## config.mk

```make
export PLATFORM = ihp-sg13g2
export DESIGN_NAME = sd_uart_cmd_sched
export DESIGN_NICKNAME = d
export VERILOG_FILES = /design/src/rtl/sd_uart_cmd_sched.sv
export SDC_FILE = /design/constraint.sdc
export NUM_CORES = 1
export LEC_CHECK = 0
export BUFFER_PORTS_ARGS = -buffer_cell sg13g2_buf_2
export CAP_MARGIN = 5
export CORE_MARGIN = 22
export CORE_UTILIZATION = 44
export DETAILED_ROUTE_END_ITERATION = 16
export GPL_ROUTABILITY_DRIVEN = 0
export PLACE_DENSITY_LB_ADDON = 0.05
export SYNTH_ARGS = -nofsm -noshare
export SYNTH_HDL_FRONTEND = slang
export SYNTH_SLANG_ARGS = --single-unit
```

## constraint.sdc

```tcl
create_clock -name CLK -period 3.15 [get_ports CLK]
set_input_delay 0.63 -clock CLK [delete_from_list [all_inputs] [get_ports CLK]]
set_output_delay 0.63 -clock CLK [all_outputs]
set_load 0.03 [all_outputs]
```

## src/rtl/sd_uart_cmd_sched.sv

```systemverilog
// Purpose: parses 9-byte UART command frames (opcode, ADDR, LEN big-endian),
//          issues one write/read request to card_driver, waits for the transfer
//          to finish and returns a one-byte status to the UART transmitter.
// Latency: last RX byte at n -> arguments checked at n+1 -> WR_STB/RD_STB from n+2.
// Backpressure: RX is never stalled (bytes outside IDLE/ARG are counted in DROP_CNT);
//               the status byte waits in REPLY until TX_RDY.
// Ports: CLK/RST (sync, active-high); RX_STB/RX_DAT byte input; TX_STB/TX_DAT/TX_RDY
//        status output; WR_*/RD_* request/ack pairs; XFER_BUSY transfer-in-progress;
//        DROP_CNT saturating discarded-byte count.
module sd_uart_cmd_sched #(
  parameter logic [31:0] MAX_LENGTH = 32'd1048576,
  parameter int unsigned GAP_CYCLES = 5000000,
  parameter int unsigned ACK_CYCLES = 50000000,
  parameter int unsigned SETTLE     = 4
) (
  input  logic        CLK,
  input  logic        RST,
  input  logic        RX_STB,
  input  logic [7:0]  RX_DAT,
  output logic        TX_STB,
  output logic [7:0]  TX_DAT,
  input  logic        TX_RDY,
  output logic        WR_STB,
  output logic [31:0] WR_ADDR,
  output logic [31:0] WR_LENGTH,
  input  logic        WR_ACK,
  output logic        RD_STB,
  output logic [31:0] RD_ADDR,
  output logic [31:0] RD_LENGTH,
  input  logic        RD_ACK,
  input  logic        XFER_BUSY,
  output logic [7:0]  DROP_CNT
);

  localparam logic [31:0] GAP_LAST = 32'(GAP_CYCLES - 1);
  localparam logic [31:0] ACK_LAST = 32'(ACK_CYCLES - 1);
  localparam logic [31:0] SETTLE_N = 32'(SETTLE);

  localparam logic [7:0] OP_WRITE  = 8'h57;
  localparam logic [7:0] OP_READ   = 8'h52;
  localparam logic [7:0] ST_OK     = 8'h4B;
  localparam logic [7:0] ST_BADARG = 8'h45;
  localparam logic [7:0] ST_BADOP  = 8'h3F;
  localparam logic [7:0] ST_GAP    = 8'h54;
  localparam logic [7:0] ST_ACKTO  = 8'h58;

  typedef enum logic [2:0] {S_IDLE, S_ARG, S_CHECK, S_REQ, S_WAIT, S_REPLY} state_t;

  state_t      state_q, state_d;
  logic        dir_wr_q, dir_wr_d;
  logic [2:0]  idx_q, idx_d;
  logic [63:0] sr_q, sr_d;
  logic [31:0] gap_q, gap_d;
  logic [31:0] ack_q, ack_d;
  logic [31:0] settle_q, settle_d;
  logic        low_q, low_d;
  logic [7:0]  status_q, status_d;
  logic        wr_stb_q, wr_stb_d;
  logic        rd_stb_q, rd_stb_d;
  logic [31:0] wr_addr_q, wr_addr_d, wr_len_q, wr_len_d;
  logic [31:0] rd_addr_q, rd_addr_d, rd_len_q, rd_len_d;
  logic [7:0]  drop_q, drop_d;

  logic [31:0] frame_addr, frame_len;
  logic [32:0] frame_end;
  logic        bad_args, acked;

  assign frame_addr = sr_q[63:32];
  assign frame_len  = sr_q[31:0];
  // 33-bit end address so a transfer ending exactly at 2^32 is still legal.
  assign frame_end  = {1'b0, frame_addr} + {1'b0, frame_len};
  assign bad_args   = (frame_len == 32'd0) || (frame_len > MAX_LENGTH) ||
                      (frame_end > 33'h1_0000_0000);
  // Only an ACK seen against a raised strobe counts.
  assign acked      = (wr_stb_q & WR_ACK) | (rd_stb_q & RD_ACK);

  always_comb begin
    state_d   = state_q;
    dir_wr_d  = dir_wr_q;
    idx_d     = idx_q;
    sr_d      = sr_q;
    gap_d     = gap_q;
    ack_d     = ack_q;
    settle_d  = settle_q;
    low_d     = low_q;
    status_d  = status_q;
    wr_stb_d  = wr_stb_q;
    rd_stb_d  = rd_stb_q;
    wr_addr_d = wr_addr_q;
    wr_len_d  = wr_len_q;
    rd_addr_d = rd_addr_q;
    rd_len_d  = rd_len_q;
    drop_d    = drop_q;

    if (RX_STB && (state_q inside {S_CHECK, S_REQ, S_WAIT, S_REPLY}) && (drop_q != 8'hFF))
      drop_d = drop_q + 8'd1;

    case (state_q)
      S_IDLE: begin
        if (RX_STB) begin
          if ((RX_DAT == OP_WRITE) || (RX_DAT == OP_READ)) begin
            dir_wr_d = (RX_DAT == OP_WRITE);
            idx_d    = 3'd0;
            gap_d    = 32'd0;
            state_d  = S_ARG;
          end else begin
            status_d = ST_BADOP;
            state_d  = S_REPLY;
          end
        end
      end
      S_ARG: begin
        // A byte arriving on the timeout cycle wins over the timeout.
        if (RX_STB) begin
          sr_d  = {sr_q[55:0], RX_DAT};
          gap_d = 32'd0;
          idx_d = idx_q + 3'd1;
          if (idx_q == 3'd7) state_d = S_CHECK;
        end else if (gap_q == GAP_LAST) begin
          status_d = ST_GAP;
          state_d  = S_REPLY;
        end else begin
          gap_d = gap_q + 32'd1;
        end
      end
      S_CHECK: begin
        if (bad_args) begin
          status_d = ST_BADARG;
          state_d  = S_REPLY;
        end else begin
          if (dir_wr_q) begin
            wr_addr_d = frame_addr;
            wr_len_d  = frame_len;
            wr_stb_d  = 1'b1;
          end else begin
            rd_addr_d = frame_addr;
            rd_len_d  = frame_len;
            rd_stb_d  = 1'b1;
          end
          ack_d   = 32'd0;
          state_d = S_REQ;
        end
      end
      S_REQ: begin
        if (acked) begin
          wr_stb_d = 1'b0;
          rd_stb_d = 1'b0;
          settle_d = 32'd0;
          low_d    = 1'b0;
          state_d  = S_WAIT;
        end else if (ack_q == ACK_LAST) begin
          wr_stb_d = 1'b0;
          rd_stb_d = 1'b0;
          status_d = ST_ACKTO;
          state_d  = S_REPLY;
        end else begin
          ack_d = ack_q + 32'd1;
        end
      end
      S_WAIT: begin
        // XFER_BUSY may lag the ACK, so it is ignored for SETTLE cycles and then
        // must read low twice in a row before the transfer counts as done.
        if (settle_q < SETTLE_N) begin
          settle_d = settle_q + 32'd1;
        end else if (!XFER_BUSY) begin
          if (low_q) begin
            status_d = ST_OK;
            state_d  = S_REPLY;
          end else begin
            low_d = 1'b1;
          end
        end else begin
          low_d = 1'b0;
        end
      end
      S_REPLY: begin
        if (TX_RDY) state_d = S_IDLE;
      end
      default: state_d = S_IDLE;
    endcase
  end

  always_ff @(posedge CLK) begin
    if (RST) begin
      state_q   <= S_IDLE;
      dir_wr_q  <= 1'b0;
      idx_q     <= 3'd0;
      sr_q      <= 64'd0;
      gap_q     <= 32'd0;
      ack_q     <= 32'd0;
      settle_q  <= 32'd0;
      low_q     <= 1'b0;
      status_q  <= 8'd0;
      wr_stb_q  <= 1'b0;
      rd_stb_q  <= 1'b0;
      wr_addr_q <= 32'd0;
      wr_len_q  <= 32'd0;
      rd_addr_q <= 32'd0;
      rd_len_q  <= 32'd0;
      drop_q    <= 8'd0;
    end else begin
      state_q   <= state_d;
      dir_wr_q  <= dir_wr_d;
      idx_q     <= idx_d;
      sr_q      <= sr_d;
      gap_q     <= gap_d;
      ack_q     <= ack_d;
      settle_q  <= settle_d;
      low_q     <= low_d;
      status_q  <= status_d;
      wr_stb_q  <= wr_stb_d;
      rd_stb_q  <= rd_stb_d;
      wr_addr_q <= wr_addr_d;
      wr_len_q  <= wr_len_d;
      rd_addr_q <= rd_addr_d;
      rd_len_q  <= rd_len_d;
      drop_q    <= drop_d;
    end
  end

  // The strobe is decoded from REPLY so it coincides with the handshake cycle;
  // RST suppresses a byte that would otherwise go out while reset is sampled.
  assign TX_STB    = (state_q == S_REPLY) && TX_RDY && !RST;
  assign TX_DAT    = status_q;
  assign WR_STB    = wr_stb_q;
  assign WR_ADDR   = wr_addr_q;
  assign WR_LENGTH = wr_len_q;
  assign RD_STB    = rd_stb_q;
  assign RD_ADDR   = rd_addr_q;
  assign RD_LENGTH = rd_len_q;
  assign DROP_CNT  = drop_q;

endmodule

```

==> results.toml <==
[global_route]
gr-usage-metal4_pct = 0.0499
grt_overflow = 0
grt_pass1_vias = 15835
grt_pass1_wl_um = 111000
grtUsagemetal3_pct = 14.2
grt_max_degree = 9
grtUsageTotal_pct = 9.16
antenna_found_initial = 0
gr-usage-metal2_pct = 23.3
grt-busiest-layer = "Metal2"

[layout]
antenna-diode-count = 0
final_nets = 2686
area_growth_pct = 13.6
drive_gt1_share_pct = 11.6
final_cell_mix = "313 x dfrbpq_1, 313 x tiehi, 286 x nand2_1"

[clock_tree]
clk_latency_ns = 0.34
cts_tree = "done"
h-tree-depth = 3
clock_path_buffers = 3
clockRootBuffer = "buf_8"
cts_hold_buf = 0
clock-sinks = 313
numCtsBuffers = 49
path_clk_slew_ns = 0.03

[detailed_routing]
firstDrtPassIters = 5
num_vias = 15771
routed_via_density = 5.90
routed-wl-metal3_um = 31200
routedWlPerCell_um = 27.4
wl_metal4_um = 2100
drt-initial-drc-count = 869
wl_um = 73100
ant_nets = 0
routedLengthmetal2_um = 39800
drc = 0

[pwr]
cell_internal_pwr_uw = 7870
leakage_uw = 2.46
seq_power_share_pct = 57.4
p_switching_uw = 1800
pwr-share-comb_pct = 8.4
p_clk_share_pct = 34.2
peakVddDrop_mv = 4.69
p_per_area_mw_per_mm2 = 254
p_sw_share_pct = 18.6

[critical_path]
path_cells = "a22oi_1 -> o21ai_1 -> a21o_1 -> a21o_1 -> a221oi_1 -> xor2_1 -> nand4_1 -> nor4_2 -> a21oi_2 -> nor4_2 -> buf_8 -> buf_1 -> buf_8 -> nand2b_1 -> a21oi_2"
critPathMaxFanout = 8
cpMaxStageDelayCell = "dfrbpq_1"
required_ns = 3.35
critPathCaptureType = "register"
critPathMaxStageDelay_ns = 0.30
start_kind = "register"
worst-setup-path-type = "register to register"
critPathArrivalTime_ns = 3.08

[logic_synthesis]
netlist_area_mm2 = 0.0335
synth_top_area_cell = "dfrbpq_1"
synthCells = 2204
synth.distinct_cells = 39
ys_ff_latch = 313
synth_warnings = 1
synth.area.top_cells = "dfrbpq_1 46%, a21oi_1 7.0%, nand2_1 6.2%, nor2_1 3.5%, nand2b_1 3.4%"
syn-mean-instance-area_um2 = 15.2
synth_seq_area_share_pct = 45.7
yosysTopAreaCellShare_pct = 45.7

[sta]
hold_viol = 0
drv_fanout = 0
rsz0062_at_grt = "false"
period_share_pct = 91.3
fin_skew_ns = 0.0224
holdWs_ns = 0.270
setup_violations = 0
slew_viol_final = 0
worst_slew_pin_slew_ns = 0.407
tns_ns = 0
fin_crit_ns = 2.88
relSlewSlack_pct = 83.8
max_freq_mhz = 348

[min_path]
min_path_type = "register to register"

[floorplan]
die_area_mm2 = 0.102
die_y_um = 320
num_tap_cells = 0
die_w_um = 320
core_area_mm2 = 0.0750
fp-row-count = 72
start_util_pct = 44.7
io_pins = 162

[run]
drv_cap = 0

[run_status]
status = "completed"

[place]
hpwl_um = 57400
numPortBuffers = 160
worst max-delay path, delay by kind of cell, from the launching register on:
family,cells,cell delay [ns]
compound gates,7,1.11
xor+xnor,1,0.20
flops,1,0.30
simple gates,4,0.72
buf+inv,3,0.40
power groups by stage:
| stage | Combinational [µW] | Clock [µW] | Sequential (µW) |
|---|---|---|---|
| after global routing | 915 | 3500 | 5560 |
| after global placement | 807 | 0 | 5600 |
| after floorplan | 629 | 0 | 5590 |
| after detailed placement | 808 | 0 | 5600 |
| final | 817 | 3300 | 5550 |
| after CTS | 812 | 3350 | 5550 |
flip-flops by register name, indices dropped and copies added, names as in the netlist:
register	flops
DROP_CNT	8
RD_ADDR	32
RD_LENGTH	32
RD_STB	1
TX_DAT	7
WR_ADDR	32
WR_LENGTH	32
WR_STB	1
ack_q	32
dir_wr_q	1
gap_q	32
idx_q	3
low_q	1
settle_q	32
sr_q	64
state_q	3
cells in the mapped netlist, drive strengths merged:
cell	count
a22oi	22
mux2	12
or2	24
nor2b	21
dfrbpq	313
a221oi	37
nor3	64
or3	10
o21ai	101
nand2b	126
nor2	170
and3	13
nand2	317
and2	84
or4	6
buf	261
nor4	42
nand4	43
tielo	1
xor2	41
and4	16
nand3b	10
nand3	49
inv	63
a21oi	293
a21o	26
xnor2	38
tiehi	1
worst paths after layout:
check | from | end | slack (ns) | depth (start not counted)
setup / recovery | sr_q[38] | RD_LENGTH[4] | 0.27 | 15
hold / removal | RD_LENGTH[25] | RD_LENGTH[25] | 0.27 | 1
setup reg to reg | sr_q[38] | RD_LENGTH[4] | 0.27 | 15
hold reg to reg | RD_LENGTH[25] | RD_LENGTH[25] | 0.27 | 1
cell type report:
cell class,instances,area (µm²)
clock inverter,1,5.44
inverter,63,345
timing repair buffer,365,3100
multi-input combinational,1565,15000
fill,4438,36900
clock buffer,50,2070
sequential,313,15300
tie,314,2280
routing by layer:
layer,vias to the layer above,share of wire (%)
Metal5,-,0.0014
Metal4,2,2.9
Metal3,320,43
Metal2,7205,54
Metal1,8244,-
cell families after synthesis:
kind of cell    after synthesis  synth area share (%)
simple gates                995                  26.1
compound gates              479                  14.5
buf+inv                     324                  9.61
flops                       313                  45.7
xor+xnor                     79                  3.42
mux                          12                 0.649
other cells                   2                0.0433
metrics by stage:
stage	power (µW)	worst slack (ns)	instance area [µm²]	utilization (%)	std cells
final	9670	0.273	38100	50.8	2671
after CTS	9720	0.156	38100	50.8	2668
after floorplan	6220	0.752	35800	-	2516
after global routing	9970	0.0214	38100	50.8	2671
after global placement	6400	0.264	36000	48.0	2617
after detailed placement	6400	0.185	36000	48.0	2617
what timing repair did:
item,4_1_cts,5_1_grt
setup endpoints to repair,0,53
gates resized for setup,0,1
setup buffers,0,3
(Power assumes the default switching activity.)
